[config.mk]
export PLATFORM = ihp-sg13g2
export DESIGN_NAME = a2s_dualrail_rx
export DESIGN_NICKNAME = d
export VERILOG_FILES = /design/src/rtl/a2s_dualrail_rx.sv
export SDC_FILE = /design/constraint.sdc
export NUM_CORES = 1
export LEC_CHECK = 0
export BUFFER_PORTS_ARGS = -buffer_cell sg13g2_buf_2
export CAP_MARGIN = 40
export CORE_MARGIN = 30
export CORE_UTILIZATION = 30
export CTS_CLUSTER_SIZE = 7
export DETAILED_ROUTE_END_ITERATION = 10
export GPL_TIMING_DRIVEN = 0
export PLACE_DENSITY = 0.54
export SYNTH_ARGS = -nofsm -noshare
export SYNTH_HDL_FRONTEND = slang
export SYNTH_SLANG_ARGS = --single-unit
[constraint.sdc]
create_clock -name ck -period 1.15 [get_ports ck]
set_input_delay 0.23 -clock ck [delete_from_list [all_inputs] [get_ports ck]]
set_output_delay 0.23 -clock ck [all_outputs]
set_load 0.02 [all_outputs]
[src/rtl/a2s_dualrail_rx.sv]
// Four-phase dual-rail receiver: synchronizes the rails into ck, handshakes with
// the sender and buffers 1-bit tokens in a small FIFO for the clocked consumer.
module a2s_dualrail_rx #(
    parameter int unsigned SYNC_STAGES = 2,
    parameter int unsigned DEPTH       = 4,
    parameter int unsigned CNT_W       = $clog2(DEPTH) + 1
) (
    input  logic ck,
    input  logic reset_b,
    input  logic a_d0,
    input  logic a_d1,
    output logic a_ack,
    output logic z,
    output logic z_valid,
    input  logic en,
    output logic err
);

    localparam int unsigned PTR_W = $clog2(DEPTH);

    typedef enum logic [1:0] {
        ST_IDLE  = 2'd0,
        ST_ACKED = 2'd1,
        ST_ERROR = 2'd2
    } state_t;

    state_t state, state_nxt;

    logic [SYNC_STAGES-1:0] sync0, sync1;
    logic                   s_d0, s_d1;

    logic [DEPTH-1:0] mem;
    logic [PTR_W-1:0] rd_ptr, wr_ptr, rd_nxt;
    logic [CNT_W-1:0] count, count_nxt;
    logic             push, pop, full;
    logic             ack_nxt, err_nxt, head_nxt;

    assign s_d0 = sync0[SYNC_STAGES-1];
    assign s_d1 = sync1[SYNC_STAGES-1];
    assign full = (count == CNT_W'(DEPTH));
    assign pop  = en && (count != '0);

    // Handshake FSM: a push only ever happens on the IDLE -> ACKED transition.
    always_comb begin
        state_nxt = state;
        push      = 1'b0;
        ack_nxt   = a_ack;
        err_nxt   = err;
        unique case (state)
            ST_IDLE: begin
                ack_nxt = 1'b0;
                if (s_d0 && s_d1) begin
                    err_nxt   = 1'b1;
                    state_nxt = ST_ERROR;
                end else if ((s_d0 ^ s_d1) && !full) begin
                    push      = 1'b1;
                    ack_nxt   = 1'b1;
                    state_nxt = ST_ACKED;
                end
            end
            ST_ACKED: begin
                if (s_d0 && s_d1) begin
                    err_nxt   = 1'b1;
                    ack_nxt   = 1'b0;
                    state_nxt = ST_ERROR;
                end else if (!s_d0 && !s_d1) begin
                    ack_nxt   = 1'b0;
                    state_nxt = ST_IDLE;
                end
            end
            ST_ERROR: ack_nxt = 1'b0;
            default: begin
                ack_nxt   = 1'b0;
                state_nxt = ST_IDLE;
            end
        endcase
    end

    // FIFO bookkeeping; the head bypasses the array when the pushed entry lands at the head.
    always_comb begin
        rd_nxt = pop ? rd_ptr + PTR_W'(1) : rd_ptr;
        unique case ({push, pop})
            2'b10:   count_nxt = count + CNT_W'(1);
            2'b01:   count_nxt = count - CNT_W'(1);
            default: count_nxt = count;
        endcase
        head_nxt = (push && (wr_ptr == rd_nxt)) ? s_d1 : mem[rd_nxt];
    end

    always_ff @(posedge ck) begin
        if (!reset_b) begin
            sync0   <= '0;
            sync1   <= '0;
            state   <= ST_IDLE;
            a_ack   <= 1'b0;
            err     <= 1'b0;
            mem     <= '0;
            rd_ptr  <= '0;
            wr_ptr  <= '0;
            count   <= '0;
            z       <= 1'b0;
            z_valid <= 1'b0;
        end else begin
            sync0   <= {sync0[SYNC_STAGES-2:0], a_d0};
            sync1   <= {sync1[SYNC_STAGES-2:0], a_d1};
            state   <= state_nxt;
            a_ack   <= ack_nxt;
            err     <= err_nxt;
            if (push) begin
                mem[wr_ptr] <= s_d1;
                wr_ptr      <= wr_ptr + PTR_W'(1);
            end
            rd_ptr  <= rd_nxt;
            count   <= count_nxt;
            z_valid <= (count_nxt != '0);
            if (count_nxt != '0) begin
                z <= head_nxt;
            end
        end
    end

endmodule

---- Word-level counts from Yosys, hierarchy flattened ----
Index checks and enable logic that the tools add are counted.
storage, ports and cells
  register bits after elaboration ......... 21
  input bits .............................. 5
  output and inout port bits .............. 4
  word-level logic and storage cells ...... 62
cells by class
  add/subtract/negate cells ............... 4
  order comparisons ....................... 3
  eq/ne operators ......................... 8
  muxes and demuxes ....................... 19
  bitwise operators ....................... 2
  reductions and logical operators ........ 15
operators by type and width
  cell                                                                number
  2-to-1 mux 2 bit                                                    5
  2-to-1 mux 1 bit                                                    8
  logical AND 1 bit                                                   6
  less-than comparator 2 x 3 -> 1 bit (second input constant)         2
  != test 3 bit (second input constant)                               2
  one-hot mux 2 bit (3 select lines)                                  1
  one-hot mux 3 bit (2 select lines)                                  1
  nonzero test 3 bit                                                  2
  adder 2 x 1 -> 2 bit (second input constant)                        2
  bitwise mux 4 bit                                                   1
  == test 2 x 1 -> 1 bit (second input constant)                      2
  == test 2 bit (second input constant)                               2
  adder 3 x 1 -> 3 bit (second input constant)                        1
  == test 3 bit (second input constant)                               1
  logical NOT 1 bit                                                   3
  AND reduction 3 bit                                                 1
  subtractor 3 x 1 -> 3 bit (second input constant)                   1
  binary-select mux 1 bit (select 2 bit)                              1
  demux 1 bit (select 2 bit)                                          1
  == test 2 bit                                                       1
  greater-or-equal comparator 2 x 1 -> 1 bit (second input constant)  1
  logical NOT 2 bit                                                   1
  one-hot mux 1 bit (2 select lines)                                  1
  AND reduction 2 bit                                                 1
  other kinds (3)                                                     3

---- Longest topological paths before layout ----
Gate-level depths: netlist of run 1.
  word-level depth ........................ 9
  depth in mapped cells ................... 7
  mapped depth without buffers ............ 6

---- Worst setup path after synthesis of run 1 ----
OpenSTA, ideal clock, no wires.
  path type ............................... register to register
  start point ............................. reg sync1[1]
  end point ............................... reg mem[1]
  setup time .............................. 0.117 ns
  arrival ................................. 0.993 ns
  data required time ...................... 1.033 ns
  path slack .............................. 0.040 ns
  stages on the path, launching flop included .. 7
  path buffers ............................ 0
  clock period less this slack ............ 1.110 ns
  path through ............................ dfrbpq_1 xnor2_1 or3_2 nor2b_2 nand3_1 mux2_1 and2_1
on the way
  longest elaborated chain between the ends .. 5
RTL lines
  item                            RTL line  RTL
  start: declaration              29        logic [SYNC_STAGES-1:0] sync0, sync1;
  start signal: assignment        105       sync1 <= {sync1[SYNC_STAGES-2:0], a_d1};
  XOR 1 bit                       55        end else if ((s_d0 ^ s_d1) && !full) begin
  logical AND 1 bit               55
  2-to-1 mux 1 bit                55
  2-to-1 mux 1 bit                52        if (s_d0 && s_d1) begin
  2-to-1 mux 1 bit                49        unique case (state)
  end signal: assignment          97        mem <= '0;
  end signal: indexed assignment  110       mem[wr_ptr] <= s_d1;
  end: declaration                32        logic [DEPTH-1:0] mem;
Several ways; a longest one is shown, not always the timed one.
A chain may end at the register's enable or synchronous reset.

---- Worst setup path after layout of run 1 ----
  start point ............................. reg sync1[1]
  end point ............................... reg z
on the way
  longest elaborated chain between the ends .. 8
RTL lines
  item                                                            RTL line  RTL
  XOR 1 bit                                                       55
  logical AND 1 bit                                               55
  2-to-1 mux 1 bit                                                55
  2-to-1 mux 1 bit                                                52
  2-to-1 mux 1 bit                                                49
  == test 2 x 1 -> 1 bit / == test 2 bit (equally long branches)  82        unique case ({push, pop})
  one-hot mux 3 bit (2 select lines)                              82
  nonzero test 3 bit                                              116       if (count_nxt != '0) begin
  end signal: assignment                                          117       z <= head_nxt;
  end: declaration                                                13        output logic z,
Several ways; a longest one is shown, not always the timed one.

==> flow_summary.toml, run 1 <==
[finish]
final_area_um2 = 2500
area_delta_synth_final_pct = 25.0
nets = 180
final_util_pct = 38.9
drive_above_1_share_pct = 16.5
regArea_um2 = 1040
multi_input_area_um2 = 891
fillers = 420
n_antenna_cell = 0

[route]
wl_metal3_um = 1560
num_vias = 956
ant_nets = 0
wl_metal2_um = 1730
firstDrtPassIters = 4
vias_per_cell = 5.43
route.metal4.wl_um = 147
drcViolationCount = 0
wl_per_cell_um = 19.6
routed_wl_um = 3440
drt_iter0_drc = 32

[power_and_ir_drop]
swShare_pct = 17.6
power_density_nw_per_um2 = 620
p_total_mw = 1.55
leakage_nw = 253
power.switching_mw = 0.274
pwr-share-seq_pct = 67.2
p_comb_share_pct = 11.3
ir_worst_vdd_uv = 4030
p_clk_share_pct = 21.6
p_int_mw = 1.28

[timing]
post-route-period-util_pct = 102
fanout_violations = 0
max_freq_mhz = 853
worstMarginPinSlew_ps = 219
setup_viol_count_final = 1
relSlewSlack_pct = 91.3
fin_skew_ps = 4.00
hold_viol = 0
drv_slew = 0
fin_crit_ps = 1170
finalHoldWorstSlack_ps = 190
layout_setup_ws_ps = -22.4
grt_setup_unrepaired = "true"

[critical_path]
crit_path_end_kind = "flop"
crit_chain = "xnor2_1 > nor4_2 > nand4_1 > nand2_1 > a21oi_1 > a221oi_1"
cp_data_arrival_time_ps = 1220
slowest_delay_ps = 200
worst-path-max-fanout = 4
crit_required_ps = 1200
cp_slowest_cell = "nor4_2"
cp-start-kind = "flop"
crit_type = "flop to flop"

[logic_synthesis]
yosysWarnings = 1
netlist_area_um2 = 2000
synth_top_cell_by_area = "dfrbpq_1"
synth_top_area_share_pct = 51.4
ys.flop_type = "dfrbpq_1"
yosysMostFrequentCell = "dfrbpq_1"
synthTopCellsByCount = "dfrbpq_1 (21), nor2_1 (11), and2_1 (10), a21oi_1 (9)"
synth.distinct_cells = 32
synthCells = 117
synth_area_leaders = "dfrbpq_1 (51%), and2_1 (4.5%), a21oi_1 (4.1%)"
avgSynthCellArea_um2 = 17.1
synth_seq_cells = 21
ys_seq_area_share_pct = 51.4

[run]
maxCapViolations = 0

[clock_tree]
clock_sinks = 21
cts.path.max_buffers = 2
cts-root-buf = "buf_4"
clkSlewWorstSetupHoldPaths_ps = 40
numCtsBuffers = 5
cts_tree = "done"
htree_num_levels = 2
clkLatencyLatePin_ps = 190
hold_buffers = 0

[global_route]
grt_usage_pct = 2.48
antenna_found_initial = 0
grt.overflow.total = 0
grt_start_max_net_pins = 9
grt_pass1_vias = 943
grt_pass1_wl_um = 5470

[placement]
finalWeightedCongestion = 0.468
dp_slack_ps = -234
dpl_cell_area_um2 = 2240
port_buffers = 7
post-dp-hpwl_um = 2390

[floorplanning]
core-area_um2 = 6440
initial_utilization_pct = 31.1
die_w_um = 142
die_area_um2 = 20100
pin_count = 9
core.rowCount = 21
die_h_um = 142
tap_cells = 0

[status]
violations = "setup timing"
outcome = "finished with violations"

[worst_hold_path]
hold_class = "input pin to flop"
## placed cells by master (no fill, tap or decap)
| cell | netlist | layout |
|---|---|---|
| buf_1 | 2 | 26 |
| tiehi | 1 | 21 |
| dfrbpq_1 | 21 | 15 |
| nor2_1 | 11 | 11 |
| and2_1 | 10 | 10 |
| inv_1 | 6 | 9 |
| a21oi_1 | 9 | 9 |
| nand2_1 | 7 | 7 |
| nand3_1 | 7 | 7 |
| buf_2 | 0 | 7 |
| dfrbpq_2 | 0 | 6 |
| nand2b_1 | 5 | 5 |
| o21ai_1 | 5 | 5 |
| buf_4 | 0 | 5 |
| xnor2_1 | 4 | 4 |
| mux2_1 | 3 | 3 |
| a22oi_1 | 3 | 3 |
| or3_2 | 2 | 2 |
| buf_8 | 2 | 2 |
| nor3_2 | 1 | 2 |
| nor4_2 | 1 | 2 |
| nor2b_1 | 2 | 2 |
| nand4_1 | 2 | 2 |
| a221oi_1 | 2 | 2 |
| nor2b_2 | 1 | 1 |
| nand2b_2 | 1 | 1 |
| or3_1 | 1 | 1 |
| nand2_2 | 1 | 1 |
| or2_1 | 1 | 1 |
| a21o_1 | 1 | 1 |
| xor2_1 | 1 | 1 |
| nand3b_1 | 1 | 1 |
| or4_1 | 1 | 1 |
## kinds of logic after synthesis
group | synth area share [%]
XOR/XNOR | 3.62
other | 0.362
AND/OR/NAND/NOR | 27.2
AO/OA/AOI/OAI | 10.0
multiplexers | 2.72
buffers and inverters | 4.71
flip-flops | 51.4
## timing repair
| item | 4_1_cts | 5_1_grt |
|---|---|---|
| gates resized for setup | 14 | 1 |
| pin swaps | 10 | 14 |
| setup buffers | 20 | 4 |
| setup endpoints to repair | 6 | 7 |
## layout make-up
type	count	share of cell area (%)
multi-input cells	85	35.6
flip-flops and latches	21	41.5
plain buffers	3	1.52
repair buffers	32	10.4
tie cells	21	6.09
inverters	6	1.30
clock buffers	5	2.90
clock inverters	3	0.652
## sequential cells by signal, indices dropped and copies added, names as in the netlist
| name | count |
|---|---|
| mem | 4 |
| count | 3 |
| rd_ptr | 2 |
| state | 2 |
| sync0 | 2 |
| sync1 | 2 |
| wr_ptr | 2 |
| a_ack | 1 |
| err | 1 |
| z | 1 |
| z_valid | 1 |
## critical path, delay by kind of cell, from the launching register on
| family | cells | cell delay [ps] |
|---|---|---|
| compound gates | 2 | 190 |
| xor+xnor | 1 | 140 |
| flops | 1 | 190 |
| simple gates | 3 | 520 |
## per-stage QoR
| stage | cells | setup TNS (ps) |
|---|---|---|
| 4_1_cts | 175 | -51.7 |
| 2_1_floorplan | 137 | 0 |
| 3_3_place_gp | 144 | -434 |
| 3_5_place_dp | 148 | -577 |
| 5_1_grt | 176 | -166 |
| 6_report | 176 | -22.4 |
## per-layer routing
metal | track usage, % | share of wire, % | vias up
Metal5 | 0 | 0 | -
Metal4 | 0.0228 | 4.3 | 0
Metal3 | 4.10 | 45 | 25
Metal2 | 5.99 | 50 | 420
Metal1 | - | - | 511
## power by group through the flow
stage               combinational (mW)  sequential (mW)  clock, mW
floorplan                        0.105             1.06          0
global placement                 0.138             1.05          0
detailed placement               0.146             1.06          0
CTS                              0.189             1.04      0.354
global route                     0.196             1.04      0.381
finish                           0.175             1.04      0.335
## path summary, 6_finish.rpt
check / start / endpoint / slack (ps) / depth (start not counted)
worst max-delay path: sync1[1] / z / -20 / 6
worst min-delay path: a_d0 / sync0[0] / 190 / 2
worst min register to register: sync1[0] / sync1[1] / 260 / 1
worst max register to register: sync1[1] / z / -20 / 6
Note: power is estimated with default switching activity, not from simulation.
==> inputs of run 2 (changes only) <==
--- a/config.mk
+++ b/config.mk
@@ -5,6 +5,7 @@
 export SDC_FILE = /design/constraint.sdc
 export NUM_CORES = 1
 export LEC_CHECK = 0
+export ABC_AREA = 1
 export BUFFER_PORTS_ARGS = -buffer_cell sg13g2_buf_2
 export CAP_MARGIN = 40
 export CORE_MARGIN = 30
@@ -13,6 +14,7 @@
 export DETAILED_ROUTE_END_ITERATION = 10
 export GPL_TIMING_DRIVEN = 0
 export PLACE_DENSITY = 0.54
+export SLEW_MARGIN = 10
 export SYNTH_ARGS = -nofsm -noshare
 export SYNTH_HDL_FRONTEND = slang
 export SYNTH_SLANG_ARGS = --single-unit
==> run 2 against run 1 <==
  * The flow now finishes without violations
  * Via count is 4.5% lower
  * Clock power hardly changed
  * Routed wire length is 7.3% lower
  * Hold slack worse by 13 ps
  * Highest routed layer unchanged
  * Critical path depth is 5 higher
  * Register-to-register slack better by 40 ps
  * Die area is 0.58% higher
  * Largest power group unchanged
  * Final cell count is 8.0% higher
==> flow_summary.toml, run 2 <==
[timing]
final.setup.tns_ps = 0
post-route-period-util_pct = 98.5
hold_viol = 0
layout_setup_ws_ps = 17.3
fin_crit_ps = 1130
fin_skew_ps = 1.85
relSlewSlack_pct = 92.3
max_freq_mhz = 883
drv_slew = 0
setup_viol_count_final = 0
grt_setup_unrepaired = "true"
finalHoldWorstSlack_ps = 177
worstMarginPinSlew_ps = 194
fanout_violations = 0

[route]
routed_wl_um = 3190
drt_iter0_drc = 26
firstDrtPassIters = 4
drcViolationCount = 0
ant_nets = 0
num_vias = 913
vias_per_cell = 4.81
wl_per_cell_um = 16.8

[clock_tree]
htree_num_levels = 2
clkSlewWorstSetupHoldPaths_ps = 40
clock_sinks = 21
cts-root-buf = "buf_4"
hold_buffers = 0
cts_tree = "done"
cts.path.max_buffers = 2
clkLatencyLatePin_ps = 190
numCtsBuffers = 5

[placement]
finalWeightedCongestion = 0.461
place_inst = 169
port_buffers = 7
post-dp-hpwl_um = 2410
dp_slack_ps = -91.8
dpl_cell_area_um2 = 2250

[logic_synthesis]
synth_top_cell_by_area = "dfrbpq_1"
synth_seq_cells = 21
synthCells = 140
yosysWarnings = 1
synth.distinct_cells = 20
synthTopCellsByCount = "inv_1 (23), nand2_1 (23), dfrbpq_1 (21), nor2_1 (14), nand3_1 (12)"
ys.flop_type = "dfrbpq_1"
netlist_area_um2 = 2020
synth_top_area_share_pct = 50.9
ys_seq_area_share_pct = 50.9
synth_area_leaders = "dfrbpq_1 (51%), nand2_1 (8.3%), inv_1 (6.2%)"
avgSynthCellArea_um2 = 14.5

[floorplanning]
die_h_um = 142
die_area_um2 = 20200
initial_utilization_pct = 31.2
pin_count = 9
core.rowCount = 21
tap_cells = 0
die_w_um = 142
core-area_um2 = 6480

[finish]
area_delta_synth_final_pct = 21.8
layout.cells.non_filler = 190
final_area_um2 = 2460
final_util_pct = 38.0
n_antenna_cell = 0
largest_reg_flops = 4
layout_common_cells = "inv_1 (25), tiehi (21), nand2_1 (20)"
layout_top_registers = "mem x4, count x3"
registers.top_by_ff_count = "mem"
nets = 194
layout_commonest_cell = "inv_1"
drive_above_1_share_pct = 20.0

[critical_path]
cp-start-kind = "flop"
crit_required_ps = 1230
crit_type = "flop to flop"
worst-path-max-fanout = 4
crit_path_end_kind = "flop"
cp_data_arrival_time_ps = 1220

[power_and_ir_drop]
ir_worst_vdd_uv = 6720
leakage_nw = 253
p_total_mw = 2.33
power_density_nw_per_um2 = 946

[global_route]
antenna_found_initial = 0
grt_pass1_vias = 938
grt_pass1_wl_um = 5200
grt_start_max_net_pins = 9
grt.overflow.total = 0
grt_usage_pct = 2.35

[worst_hold_path]
hold_class = "input pin to flop"

[run]
maxCapViolations = 0

[status]
outcome = "finished, final reports clean"
==> run 2: changes by cell type after synthesis, moves of 4 or more <==
cell     change
and2_1      -10
inv_1       +17
nand2_1     +16
nand2_2      +5
nand3_1      +5
nor2_2       +4
nor3_1       +7
==> run 2: logic make-up after synthesis <==
kind of cell              count (synthesis)  synth area share [%]
other                                     1                 0.359
DFF                                      21                  50.9
and+or+nand+nor                          76                  32.6
AOI/OAI and AO/OA                        11                  4.93
buffers and inverters                    26                  7.62
xor gates and xnor gates                  5                  3.59
==> run 2: timing repair <==
action,CTS,global route
cloned,0,0
pin swaps,4,9
setup endpoints to repair,3,3
resized for setup,7,5
setup buffers,8,5
==> run 2: routing by layer <==
| metal | vias to the layer above | wire (um) | GRT usage (%) |
|---|---|---|---|
| Metal1 | 533 | - | - |
| Metal2 | 378 | 1920 | 5.83 |
| Metal4 | 0 | 2 | 0 |
| Metal5 | - | 0 | 0 |
| Metal3 | 2 | 1270 | 3.80 |
==> run 2: worst max-delay path, stage by stage (launching register included) <==
cell,delay [ps]
dfrbpq_2,210
xor2_1,110
nand3_1,80
buf_4,100
buf_1,110
inv_1,60
nor2b_2,110
nand2_1,50
nand2_1,40
nand2_1,70
nor2_2,70
nor2_2,30
==> run 2: worst paths after layout <==
check        startpoint  cells after the start       end  slack [ps]
max            sync1[1]                     11         z          20
min                a_d1                      3  sync1[0]         180
max reg2reg    sync1[1]                     11         z          20
min reg2reg    sync0[0]                      2  sync0[1]         260
==> run 2: final cells by class <==
| type | count | area (um^2) |
|---|---|---|
| Fill cell | 456 | 4010 |
| Clock inverter | 3 | 16.3 |
| Sequential cell | 21 | 1040 |
| Timing Repair Buffer | 22 | 174 |
| Buffer | 3 | 29.0 |
| Multi-Input combinational cell | 92 | 855 |
| Inverter | 23 | 127 |
| Tie cell | 21 | 152 |
| Clock buffer | 5 | 72.6 |
==> run 2: report_power, final <==
group,internal (mW),total (mW),switching [mW]
combinational,0.332,0.799,0.468
clock,0.168,0.337,0.169
sequential,1.15,1.19,0.0425
==> inputs of run 3 (changes only) <==
--- a/config.mk
+++ b/config.mk
@@ -8,6 +8,7 @@
 export ABC_AREA = 1
 export BUFFER_PORTS_ARGS = -buffer_cell sg13g2_buf_2
 export CAP_MARGIN = 40
+export CORE_ASPECT_RATIO = 1.2
 export CORE_MARGIN = 30
 export CORE_UTILIZATION = 30
 export CTS_CLUSTER_SIZE = 7
==> run 3 against run 2 <==
  * The run now ends with setup timing unresolved
  * Sequential power hardly changed
  * Clock skew about the same
  * Sequential cell count unchanged
  * Non-clock buffer count increased by 9
  * Critical path type unchanged
  * Largest cell class unchanged
  * Largest power group unchanged
==> flow_summary.toml, run 3 (synthesized netlist as in run 2, its figures left out) <==
[status]
outcome = "finished with violations"
violations = "setup timing"

[placement]
place_inst = 169
dp_slack_ps = -80.9
port_buffers = 7
post-dp-hpwl_um = 2590
finalWeightedCongestion = 0.461
dpl_cell_area_um2 = 2250

[finish]
drive_above_1_share_pct = 17.1
n_antenna_cell = 0
nets = 203
largest_reg_flops = 4
area_delta_synth_final_pct = 24.5
layout.cells.non_filler = 199
layout_common_cells = "buf_1 (26), inv_1 (25), nand2_1 (22)"
registers.top_by_ff_count = "mem"
layout_commonest_cell = "buf_1"
final_area_um2 = 2520
fillers = 436
layout_top_registers = "mem x4, count x3"
final_util_pct = 38.9

[timing]
hold_viol = 0
worstMarginPinSlew_ps = 230
setup_viol_count_final = 1
relSlewSlack_pct = 90.8
grt_setup_unrepaired = "true"
post-route-period-util_pct = 101
layout_setup_ws_ps = -7.69
drv_slew = 0
max_freq_mhz = 864
fin_skew_ps = 2.32
fin_crit_ps = 1160
final.setup.tns_ps = -7.69
fanout_violations = 0

[power_and_ir_drop]
leakage_nw = 252
power_density_nw_per_um2 = 935
ir_worst_vdd_uv = 4090

[critical_path]
crit_type = "flop to flop"
path_common_cell = "nand2_1"
cp_data_arrival_time_ps = 1240
crit_path_end_kind = "flop"
crit_chain = "inv_1 > nand2_2 > buf_1 > buf_1 > nand4_1 > nand2_2 > nand2_1 > nand2_1 > nand2_1 > nand2_1 > nand2_1 > nor2_2 > nor2_2"
cp-start-kind = "flop"
slowest_delay_ps = 210
crit_required_ps = 1230
worst-path-max-fanout = 4
cp_slowest_cell = "dfrbpq_1"

[route]
firstDrtPassIters = 4
wl_per_cell_um = 17.3
vias_per_cell = 4.95
num_vias = 986
routed_wl_um = 3450
drt_iter0_drc = 24
ant_nets = 0
drcViolationCount = 0

[clock_tree]
cts-root-buf = "buf_4"
clkLatencyLatePin_ps = 190
cts.path.max_buffers = 2
numCtsBuffers = 5
hold_buffers = 0
clock_sinks = 21
clkSlewWorstSetupHoldPaths_ps = 40
cts_tree = "done"
htree_num_levels = 2

[floorplanning]
core.rowCount = 23
die_w_um = 135
core-area_um2 = 6470
tap_cells = 0
die_area_um2 = 20200
die_h_um = 150
initial_utilization_pct = 31.3
pin_count = 9

[global_route]
antenna_found_initial = 0
grt_usage_pct = 2.55
grt_start_max_net_pins = 9
grt_pass1_wl_um = 5620
grt_pass1_vias = 992
grt.overflow.total = 0

[worst_hold_path]
hold_class = "input pin to flop"

[run]
maxCapViolations = 0
run 3: cell count changes in the layout (fill, tap and decap cells not counted):
cell	previous run	this run
buf_2	8	7
dfrbpq_2	5	4
buf_1	16	26
dfrbpq_1	16	17
nand2_2	9	7
nand2_1	20	22
run 3: power by group:
part           internal [mW]  switching, mW
logic                  0.356          0.466
registers               1.15         0.0499
clock network          0.168          0.163
total                   1.68          0.679
run 3: repair_timing:
item | in CTS | in global routing
endpoints found under the setup margin | 3 | 3
gates resized for setup | 7 | 2
setup buffers | 14 | 8
pin swaps | 11 | 7
run 3: routing by layer:
metal | global-route usage (%) | wire length, um
Metal2 | 6.95 | 2040
Metal3 | 3.57 | 1320
Metal4 | 0.0690 | 94
Metal5 | 0 | 0
run 3: layout make-up:
type / count / area, um^2 / area share (%)
Sequential cell: 21 / 1040 / 41.1
Inverter: 23 / 127 / 5.04
Clock buffer: 5 / 72.6 / 2.88
Multi-Input combinational cell: 92 / 847 / 33.6
Timing Repair Buffer: 31 / 238 / 9.44
Buffer: 3 / 29.0 / 1.15
Tie cell: 21 / 152 / 6.05
Clock inverter: 3 / 16.3 / 0.648
run 3: per-stage QoR:
stage / power [mW] / hold WS [ps]
after floorplan: 1.72 / 241
after global placement: 1.84 / 243
after detailed placement: 1.86 / 247
after CTS: 2.31 / 176
after global routing: 2.51 / 170
final: 2.36 / 182
run 3: path summary, 6_finish.rpt:
check                           endpoint  startpoint  slack (ps)  cells after the start
worst max-delay path                   z    count[2]          -8                     13
worst max register to register         z    count[2]          -8                     13
worst min-delay path            sync1[0]        a_d1         180                      3
worst min register to register  sync0[1]    sync0[0]         260                      2
run 3: critical path, delay by kind of cell, from the launching register on:
kind | cells | cell delay [ps]
DFF | 1 | 210
buffers and inverters | 3 | 190
and+or+nand+nor | 10 | 640
